===== config.mk =====
export PLATFORM = ihp-sg13g2
export DESIGN_NAME = interlock_abc_flat
export DESIGN_NICKNAME = d
export VERILOG_FILES = /design/src/rtl/interlock_abc_if.sv /design/src/rtl/interlock_abc.sv /design/src/flat_wrapper.sv
export SDC_FILE = /design/constraint.sdc
export NUM_CORES = 1
export LEC_CHECK = 0
export BUFFER_PORTS_ARGS = -buffer_cell sg13g2_buf_4
export CORE_AREA = 18 18 81 84
export CTS_CLUSTER_DIAMETER = 60
export DETAILED_ROUTE_END_ITERATION = 12
export DIE_AREA = 0 0 99 102
export PLACE_DENSITY_LB_ADDON = 0.1
export REMOVE_ABC_BUFFERS = 1
export SLEW_MARGIN = 20
export SYNTH_ARGS = -nofsm -noshare
export SYNTH_HDL_FRONTEND = slang
export SYNTH_SLANG_ARGS = --single-unit

===== constraint.sdc =====
create_clock -name clk -period 0.9 [get_ports clk]
set_input_delay 0.18 -clock clk [delete_from_list [all_inputs] [get_ports clk]]
set_output_delay 0.18 -clock clk [all_outputs]
set_load 0.02 [all_outputs]

===== src/rtl/interlock_abc_if.sv =====
// ============================================================================
// Module      : interlock_abc_if
// Description : Request, ring-feedback and grant signals of the A/B/C interlock.
// Revision    : 1.0 - initial release
// ============================================================================
`default_nettype none

interface interlock_abc_if;
   logic i_A, i_B, i_C;
   logic i_A1, i_B1, i_C1, i_D1, i_E1, i_F1, i_G1, i_H1;
   logic o_A, o_B, o_C;

   modport master (
      output i_A, i_B, i_C,
      output i_A1, i_B1, i_C1, i_D1, i_E1, i_F1, i_G1, i_H1,
      input  o_A, o_B, o_C
   );

   modport slave (
      input  i_A, i_B, i_C,
      input  i_A1, i_B1, i_C1, i_D1, i_E1, i_F1, i_G1, i_H1,
      output o_A, o_B, o_C
   );
endinterface

`default_nettype wire


===== src/rtl/interlock_abc.sv =====
// ============================================================================
// Module      : interlock_abc
// Description : Registered ring interlock for stations A, B, C with fixed
//               priority A > B > C and no pre-emption of a held grant.
// Revision    : 1.0 - initial release
// ============================================================================
`default_nettype none

module interlock_abc (
   input  logic             clk,
   input  logic             rst,
   interlock_abc_if.slave   bus
);

   // Feedback masks exclude each station's own line from its busy term.
   localparam logic [7:0] c_MASK_A = 8'hFE;
   localparam logic [7:0] c_MASK_B = 8'hFD;
   localparam logic [7:0] c_MASK_C = 8'hFB;

   logic [7:0] w_fb;
   logic       w_busy_a, w_busy_b, w_busy_c;
   logic       w_elig_a, w_elig_b, w_elig_c;
   logic       w_next_a, w_next_b, w_next_c;
   logic       r_grant_a, r_grant_b, r_grant_c;

   assign w_fb = {bus.i_H1, bus.i_G1, bus.i_F1, bus.i_E1,
                  bus.i_D1, bus.i_C1, bus.i_B1, bus.i_A1};

   assign w_busy_a = |(w_fb & c_MASK_A);
   assign w_busy_b = |(w_fb & c_MASK_B);
   assign w_busy_c = |(w_fb & c_MASK_C);

   assign w_elig_a = bus.i_A & ~w_busy_a;
   assign w_elig_b = bus.i_B & ~w_busy_b;
   assign w_elig_c = bus.i_C & ~w_busy_c;

   // A held grant survives a higher-priority newcomer; a new grant needs every
   // higher-priority station to be ineligible. Handover always passes idle.
   assign w_next_a = w_elig_a & ~r_grant_b & ~r_grant_c;
   assign w_next_b = w_elig_b & ~r_grant_a & ~r_grant_c
                   & (r_grant_b | ~w_elig_a);
   assign w_next_c = w_elig_c & ~r_grant_a & ~r_grant_b
                   & (r_grant_c | ~(w_elig_a | w_elig_b));

   always_ff @(posedge clk or posedge rst) begin
      if (rst) begin
         r_grant_a <= 1'b0;
         r_grant_b <= 1'b0;
         r_grant_c <= 1'b0;
      end else begin
         r_grant_a <= w_next_a;
         r_grant_b <= w_next_b;
         r_grant_c <= w_next_c;
      end
   end

   assign bus.o_A = r_grant_a;
   assign bus.o_B = r_grant_b;
   assign bus.o_C = r_grant_c;

endmodule

`default_nettype wire


===== src/flat_wrapper.sv =====
// flat-port wrapper written by rule: the top's interface ports become plain ports
module interlock_abc_flat 
  (clk, rst, bus_i_A, bus_i_B, bus_i_C, bus_i_A1, bus_i_B1, bus_i_C1, bus_i_D1, bus_i_E1, bus_i_F1, bus_i_G1, bus_i_H1, bus_o_A, bus_o_B, bus_o_C);
  interlock_abc_if bus_i ();
  input  logic clk;
  input  logic rst;
  input wire logic [$bits(bus_i.i_A)-1:0] bus_i_A;
  input wire logic [$bits(bus_i.i_B)-1:0] bus_i_B;
  input wire logic [$bits(bus_i.i_C)-1:0] bus_i_C;
  input wire logic [$bits(bus_i.i_A1)-1:0] bus_i_A1;
  input wire logic [$bits(bus_i.i_B1)-1:0] bus_i_B1;
  input wire logic [$bits(bus_i.i_C1)-1:0] bus_i_C1;
  input wire logic [$bits(bus_i.i_D1)-1:0] bus_i_D1;
  input wire logic [$bits(bus_i.i_E1)-1:0] bus_i_E1;
  input wire logic [$bits(bus_i.i_F1)-1:0] bus_i_F1;
  input wire logic [$bits(bus_i.i_G1)-1:0] bus_i_G1;
  input wire logic [$bits(bus_i.i_H1)-1:0] bus_i_H1;
  output wire logic [$bits(bus_i.o_A)-1:0] bus_o_A;
  output wire logic [$bits(bus_i.o_B)-1:0] bus_o_B;
  output wire logic [$bits(bus_i.o_C)-1:0] bus_o_C;
  assign bus_i.i_A = bus_i_A;
  assign bus_i.i_B = bus_i_B;
  assign bus_i.i_C = bus_i_C;
  assign bus_i.i_A1 = bus_i_A1;
  assign bus_i.i_B1 = bus_i_B1;
  assign bus_i.i_C1 = bus_i_C1;
  assign bus_i.i_D1 = bus_i_D1;
  assign bus_i.i_E1 = bus_i_E1;
  assign bus_i.i_F1 = bus_i_F1;
  assign bus_i.i_G1 = bus_i_G1;
  assign bus_i.i_H1 = bus_i_H1;
  assign bus_o_A = bus_i.o_A;
  assign bus_o_B = bus_i.o_B;
  assign bus_o_C = bus_i.o_C;
  interlock_abc u_core (.clk(clk), .rst(rst), .bus(bus_i));
endmodule

=== Word-level counts from Yosys, hierarchy flattened ===
Index checks and enable logic that the tools add are counted.
W data, S select, Z words.

* Register bits after elaboration: 3
* Input bits: 13

* Bitwise logic cells: 22
* Reduce and logical (&&, ||, !) cells: 3

{| class="wikitable"
|+ Operators with widths
! kind !! number
|-
| $reduce_or A7 Y1 || 3
|-
| $and A1 B1 Y1 || 11
|-
| $not A1 Y1 || 8
|-
| $or A1 B1 Y1 || 3
|}

=== Longest topological paths before layout ===
Gate-level depths: netlist of the first run.

* Depth after elaboration: 7
* Mapped depth: 3

=== Worst setup path before layout of the first run ===
Ideal clock, no wire load.

* Path type: input -> register
* From: in bus_i_H1
* To: reg u_core.r_grant_c, in the netlist u_core.bus.o_C
* Slack: 157 ps
* Setup time: 120 ps
* Buffers on the path: 0
* Data arrival time: 623 ps
* Data required time: 780 ps
* Stages on the path: 3
* Cells stage by stage: or4_1 > nor3_2 > and4_1

* Cells in the longest elaborated chain, start to end: 7
* Elaborated cells on any way between the ends: 15
* Classes of those cells: bitwise (12); reduce/logical (3)

{| class="wikitable"
|+ RTL lines
! element !! line !! RTL
|-
| start: declaration || flat_wrapper.sv:17 || <nowiki>input wire logic [$bits(bus_i.i_H1)-1:0] bus_i_H1;</nowiki>
|-
| $reduce_or A7 Y1 (on tied branches) || interlock_abc.sv:29, interlock_abc.sv:30 ||
|-
| $not A1 Y1 (on tied branches) || interlock_abc.sv:33, interlock_abc.sv:34 ||
|-
| $and A1 B1 Y1 (on tied branches) || interlock_abc.sv:33, interlock_abc.sv:34 ||
|-
| $or A1 B1 Y1 || interlock_abc.sv:43 || <nowiki>& (r_grant_c | ~(w_elig_a | w_elig_b));</nowiki>
|-
| $not A1 Y1 || interlock_abc.sv:43 ||
|-
| $or A1 B1 Y1 || interlock_abc.sv:43 ||
|-
| $and A1 B1 Y1 (*) || interlock_abc.sv:43 ||
|-
| named net u_core.w_next_c || interlock_abc.sv:23 || <nowiki>logic w_next_a, w_next_b, w_next_c;</nowiki>
|-
| end signal: assignment || interlock_abc.sv:53 || <nowiki>r_grant_c <= w_next_c;</nowiki>
|-
| end: declaration || interlock_abc.sv:24 || <nowiki>logic r_grant_a, r_grant_b, r_grant_c;</nowiki>
|}

Mark *: on every way through the listed nets, which the timed path passes. The rest lies on a longest branch.

=== Final worst setup path of the first run ===
* From: reg u_core.r_grant_b, in the netlist u_core.bus.o_B
* To: reg u_core.r_grant_a, in the netlist u_core.bus.o_A

* Cells in the longest elaborated chain, start to end: 3

{| class="wikitable"
|+ RTL lines
! element !! line !! RTL
|-
| start: declaration || interlock_abc.sv:24 ||
|-
| start signal: assignment || interlock_abc.sv:52 || <nowiki>r_grant_b <= w_next_b;</nowiki>
|-
| $not A1 Y1 || interlock_abc.sv:39 || <nowiki>assign w_next_a = w_elig_a & ~r_grant_b & ~r_grant_c;</nowiki>
|-
| $and A1 B1 Y1 (2 in series) || interlock_abc.sv:39 ||
|-
| named net u_core.w_next_a || interlock_abc.sv:23 ||
|-
| end signal: assignment || interlock_abc.sv:51 || <nowiki>r_grant_a <= w_next_a;</nowiki>
|-
| end: declaration || interlock_abc.sv:24 ||
|}

The timed path passes the listed nets, and every way through them passes these cells.

==> reports/metrics.csv, run 1 <==
stage,metric,value,unit
global_routing,GRT Residual Overflow,0,
die,Core Region,4010,um^2
sta,Final Hold Fails,0,
die,die area,10100,um^2
drt,# DRC,0,
drt,Via Count,173,
global_routing,global-route wire length before repair,1.30,mm
clocking,postcts setup bufs,0,
critical_path,Worst Path Required,0.90,ns
yosys,Most used DFF post-synth,dfrbpq_1,
pwr,switch share,0.159,
drt,Detailed Route Iter0 Violations,6,
yosys,Synth area leaders,"dfrbpq_1, and4_1, nor3_1",
pwr,Logic pwr share,0.114,
global_routing,grt Metal4 use,0,
die,Die H,102,um
pwr,Peak VDD IR,1.75,mV
sta,Max Slew Vio Count,0,
critical_path,worst reg2reg path endpoint,u_core.bus.o_A$_DFF_PP0_,
yosys,Post-Syn Area,261,um^2
critical_path,Reg2Reg Depth,3,
clocking,CTS tree,done,
die,DIE WIDTH,99,um
sta,final setup fails,0,
sta,RSZ-0062 raised after global routing,no,
global_routing,GRT Metal3 Usage,0.0398,
clocking,total CTS buffers,3,
sta,Max-slew headroom,0.942,
critical_path,CP Capture Type,register,
critical_path,Critical Path Source Type,register,
global_routing,vias in the first global route,201,
yosys,average cell area after synthesis,20.1,um^2
yosys,Cells after Synth,13,
global_routing,Metal2 usage,0.0118,
critical_path,CP Class,register to register,
yosys,"area leader, netlist",dfrbpq_1,
die,Starting Density,0.0652,
critical_path,worst r2r src,u_core.bus.o_B$_DFF_PP0_,
sta,period utilisation layout,0.804,
clocking,Worst-Skew Late Latency,0.14,ns
flow_run,MaxCap Viol Count,0,
sta,Clock Skew,0.00199,ns
sta,max-fanout violation count,0,
placed_design,I/O Buffers,15,
yosys,register area share after synthesis,0.563,
yosys,Synth Register Bits,3,
sta,Fmax,1.38,GHz
drt,wire per inst,28.6,um
drt,drt pass-1 iters,2,
clocking,Root Buffer,buf_2,
drt,final antenna-violating net count,0,
cells_and_area,Inserted Diodes,0,
outcome,status,"complete, no violations",
cells_and_area,P&R area growth vs syn,95.8,%
pwr,Leak Pwr,220,nW
cells_and_area,final net count,46,
die,n_taps,0,
sta,Hold WS,0.203,ns
global_routing,GR peak layer,Metal3,
worst_hold_path,Worst Hold Launch,bus_i_C,
critical_path,crit path capture,u_core.bus.o_A$_DFF_PP0_,
clocking,clk buf depth,2,
sta,setup TNS,0,ns
cells_and_area,filler instances,310,
clocking,hold_buf cts,0,
pwr,Sequential Power Share,0.550,
global_routing,antenna violations before repair,0,
sta,slew at the pin closest to its max-slew limit,0.146,ns
pwr,internal power,277,uW
die,IO Count,16,
yosys,Synth top cells by count,"dfrbpq_1, nor3_1, and4_1",
critical_path,Setup crit start,u_core.bus.o_B$_DFF_PP0_,
sta,Final Critical Period,0.723,ns
die,cell row count,17,
placed_design,Final Wtd Congestion,0.535,
clocking,# clock sinks,3,
cells_and_area,share of layout cells above drive strength 1,0.594,
pwr,P_sw,52.5,uW
pwr,power per cell area,644,nW/um^2
worst_hold_path,HP Class,input pin to register,
yosys,Ys Warns,1,
clocking,CTS resizes,0,
global_routing,largest net degree at the start of global routing,4,
yosys,Yosys top cell area share,0.563,
global_routing,gr usage total,0.0138,
critical_path,"Max FO, Critical Path",2,
critical_path,Register-to-Register Setup Slack,0.18,ns
drt,Vias/cell,5.41,
critical_path,WP data arrival,0.73,ns
drt,drt total wl,915,um
pwr,clock power share,0.337,
yosys,Yosys cell types,8,
clocking,"Reg clk slew, reported paths",0.03,ns
clocking,H-Tree Depth,1,
-- power by group through the flow --
stage	clock, mW	sequential, mW	combinational (mW)
after global placement	0	0.183	0.0370
after detailed placement	0	0.183	0.0375
final	0.111	0.181	0.0375
after global routing	0.122	0.181	0.0404
after floorplan	0	0.183	0.00627
after CTS	0.112	0.181	0.0376
-- logic make-up (layout without fill, tap and decap cells) --
logic type,Yosys count,in the layout,synth area share
compound gates,1,1,0.0347
simple gates,8,8,0.382
buf+inv,1,20,0.0208
flops,3,3,0.563
-- how the worst min path moves through the flow --
stage / depth (start not counted) / slack [ns] / to
floorplan: 1 / 0.27 / u_core.bus.o_B$_DFF_PP0_
global placement: 1 / 0.29 / u_core.bus.o_A$_DFF_PP0_
detailed placement: 1 / 0.29 / u_core.bus.o_A$_DFF_PP0_
CTS: 2 / 0.20 / u_core.bus.o_C$_DFF_PP0_
global route: 2 / 0.20 / u_core.bus.o_C$_DFF_PP0_
finish: 2 / 0.20 / u_core.bus.o_C$_DFF_PP0_
-- registers in the layout, indices dropped and copies added, names as in the netlist --
| name | flops |
|---|---|
| u_core.bus.o_B | 1 |
| u_core.bus.o_C | 1 |
| u_core.bus.o_A | 1 |
-- routing by layer --
| layer | vias to the layer above | wire length (um) |
|---|---|---|
| Metal2 | 81 | 207 |
| Metal4 | 0 | 0 |
| Metal1 | 92 | - |
| Metal3 | 0 | 707 |
| Metal5 | - | 0 |
-- per-stage QoR --
step           utilization  setup WS (ns)  power, mW  area, um^2  std cells
6_report             0.128          0.177      0.329         512         32
5_1_grt              0.128          0.109      0.343         512         32
4_1_cts              0.128          0.159      0.331         512         32
3_5_place_dp         0.119         0.0119      0.220         479         28
3_3_place_gp         0.119         0.0379      0.220         479         28
2_1_floorplan            -          0.157      0.189         261         13
-- cells in the final DEF, fill, tap and decap left out, drive strengths merged --
cell type	synthesis	final
buf	0	18
nor3	4	4
dfrbpq	3	3
and4	2	2
inv	1	2
nand3b	1	1
or4	1	1
o21ai	1	1
-- worst max-delay path, stage by stage, from the launching register on --
cell and delay, ns:
dfrbpq_1 0.18, nor3_1 0.13, nand3b_1 0.17, nor3_1 0.11
-- cell type report --
cell class	count	area, um^2	area share
flip-flops and latches	3	147	0.287
repair buffers	15	218	0.426
clock inverters	1	5.44	0.0106
multi-input cells	9	109	0.213
inverters	1	5.44	0.0106
clock buffers	3	27.2	0.0532
Note: power is estimated with default switching activity, not from simulation.
==> inputs of run 2 (changes only) <==
Clock period 0.9 ns to 0.8 ns, I/O delays scaled along.
==> run 2 against run 1 <==
  * Sequential power up 13%
  * Register-to-register slack lost 0.04 ns
  * First-iteration DRC count increased by 67%
  * Non-clock buffer count up 1
  * Setup slack got worse by 0.077 ns
  * Wire length up 3.8%
  * Die area unchanged
  * Largest power group unchanged
==> reports/metrics.csv, run 2 (synthesis gave the netlist of run 1 again) <==
stage,metric,value,unit,change
clocking,total CTS buffers,3,,unchanged
global_routing,GR peak layer,Metal3,,
drt,Via Count,165,,-4.6%
die,Core Region,4010,um^2,unchanged
clocking,Worst-Skew Late Latency,0.13,ns,about the same
sta,RSZ-0062 raised after global routing,no,,
cells_and_area,share of layout cells above drive strength 1,0.606,,+0.0123
cells_and_area,"commonest non-fill, non-tap cell in the layout",buf_4,,
critical_path,Worst Path Required,0.82,ns,-0.08 ns
pwr,"Power, Total",372,uW,+13%
sta,slew at the pin closest to its max-slew limit,0.134,ns,-0.0118 ns
placed_design,I/O Buffers,15,,unchanged
sta,Hold WS,0.185,ns,-0.0181 ns
global_routing,Metal2 usage,0.0160,,+0.00423
critical_path,CP bufs+invs,1,,+1
sta,final setup fails,0,,unchanged
critical_path,WP data arrival,0.72,ns,about the same
pwr,power per cell area,707,nW/um^2,+9.9%
cells_and_area,filler instances,312,,+0.65%
cells_and_area,post-route cell area,526,um^2,+2.8%
global_routing,antenna violations before repair,0,,unchanged
critical_path,cell family contributing the most delay on the critical path,simple AND/OR/NAND/NOR gates,,
die,Starting Density,0.0652,,unchanged
sta,Max-slew headroom,0.946,,+0.00471
cells_and_area,register area,147,um^2,unchanged
critical_path,critical-path cell list,buf_4 -> or4_1 -> nor3_2 -> and4_1,,
placed_design,Placed Cells,29,,+3.6%
pwr,Peak VDD IR,2.96,mV,+70%
cells_and_area,final net count,47,,+2.2%
sta,Clock Skew,0.00312,ns,+0.00113 ns
cells_and_area,Inserted Diodes,0,,unchanged
critical_path,WP depth,4,,+1
sta,Max Slew Vio Count,0,,unchanged
critical_path,Setup crit start,bus_i_H1,,
critical_path,Reg2Reg Depth,3,,unchanged
flow_run,MaxCap Viol Count,0,,unchanged
drt,drt pass-1 iters,2,,unchanged
die,die area,10100,um^2,unchanged
global_routing,largest net degree at the start of global routing,4,,unchanged
outcome,status,"complete, no violations",,
sta,period utilisation layout,0.875,,
clocking,CTS tree,done,,
sta,Final Critical Period,0.700,ns,
clocking,# clock sinks,3,,unchanged
drt,Detailed Route Iter0 Violations,10,,+4
global_routing,GRT Metal3 Usage,0.0386,,-0.00111
drt,drt total wl,950,um,+3.8%
global_routing,grt Metal4 use,0,,unchanged
critical_path,CP Capture Type,register,,
die,cell row count,17,,unchanged
clocking,Root Buffer,buf_2,,
critical_path,"Max FO, Critical Path",2,,unchanged
sta,Final Hold Fails,0,,unchanged
cells_and_area,final core occ,0.131,,+0.00362
clocking,hold_buf cts,0,,unchanged
global_routing,global-route wire length before repair,1.37,mm,+5.6%
clocking,clk buf depth,2,,unchanged
die,Die H,102,um,unchanged
critical_path,CP Class,input pin to register,,
die,DIE WIDTH,99,um,unchanged
cells_and_area,multi-input logic area,116,um^2,+6.7%
clocking,H-Tree Depth,1,,unchanged
critical_path,worst reg2reg path endpoint,u_core.bus.o_A$_DFF_PP0_,,
global_routing,vias in the first global route,207,,+3.0%
global_routing,GRT Residual Overflow,0,,unchanged
drt,# DRC,0,,unchanged
sta,Fmax,1.43,GHz,
drt,final antenna-violating net count,0,,unchanged
critical_path,Worst path slowest cell,or4_1,,
critical_path,Worst path max stage delay,0.22,ns,+0.04 ns
die,IO Count,16,,unchanged
pwr,Leak Pwr,218,nW,-0.63%
critical_path,crit path capture,u_core.bus.o_C$_DFF_PP0_,,
critical_path,Critical Path Source Type,input pin,,
cells_and_area,P&R area growth vs syn,101,%,
die,n_taps,0,,unchanged
critical_path,Register-to-Register Setup Slack,0.14,ns,-0.04 ns
cells_and_area,Post-Layout Cell Count,33,,+3.1%
critical_path,worst r2r src,u_core.bus.o_B$_DFF_PP0_,,
worst_hold_path,HP Class,input pin to register,,
placed_design,Final Wtd Congestion,0.522,,-2.3%
global_routing,gr usage total,0.0144,,+0.000626
drt,Vias/cell,5.00,,-7.5%
placed_design,dpl hpwl,823,um,
drt,wire per inst,28.8,um,+0.68%
placed_design,DP Area,486,um^2,+1.5%
clocking,"Reg clk slew, reported paths",0.03,ns,about the same
cells_and_area,most frequent cells in the layout,"buf_4, buf_2, dfrbpq_1",,
sta,max-fanout violation count,0,,unchanged
## run 2: changes by cell type in the layout (fill, tap and decap cells not counted), sizes merged
cell	delta
buf	+1
## run 2: routing by layer
metal	vias up	routed length (um)
Metal2	73	249
Metal4	0	0
Metal1	92	-
Metal5	-	0
Metal3	0	701
## run 2: worst min path at each step
stage	slack (ns)	cells after the start	to	from
detailed placement	0.29	1	u_core.bus.o_A$_DFF_PP0_	u_core.bus.o_C$_DFF_PP0_
global route	0.17	2	u_core.bus.o_C$_DFF_PP0_	bus_i_C
CTS	0.19	2	u_core.bus.o_C$_DFF_PP0_	bus_i_C
global placement	0.28	1	u_core.bus.o_A$_DFF_PP0_	u_core.bus.o_C$_DFF_PP0_
finish	0.18	2	u_core.bus.o_C$_DFF_PP0_	bus_i_C
floorplan	0.25	1	u_core.bus.o_B$_DFF_PP0_	bus_i_B
## run 2: metrics by stage
step | setup slack, ns | setup TNS [ns]
finish | 0.100 | 0
CTS | 0.0761 | 0
global placement | -0.0385 | -0.0754
global route | 0.0552 | 0
floorplan | 0.0772 | 0
detailed placement | -0.0613 | -0.122
## run 2: timing repair
item                                    CTS  global route
endpoints found under the setup margin    0             1
setup buffers                             0             0
resized for setup                         0             1
## run 2: area by class of cell
| class | instances | share of cell area |
|---|---|---|
| Clock buffer | 3 | 0.0517 |
| Inverter | 1 | 0.0103 |
| Clock inverter | 1 | 0.0103 |
| Multi-Input combinational cell | 9 | 0.221 |
| Timing Repair Buffer | 16 | 0.428 |
| Sequential cell | 3 | 0.279 |
## run 2: power by group
group          switching (mW)  internal (mW)
Combinational          0.0123         0.0320
Sequential           0.000239          0.203
Clock                  0.0473         0.0768
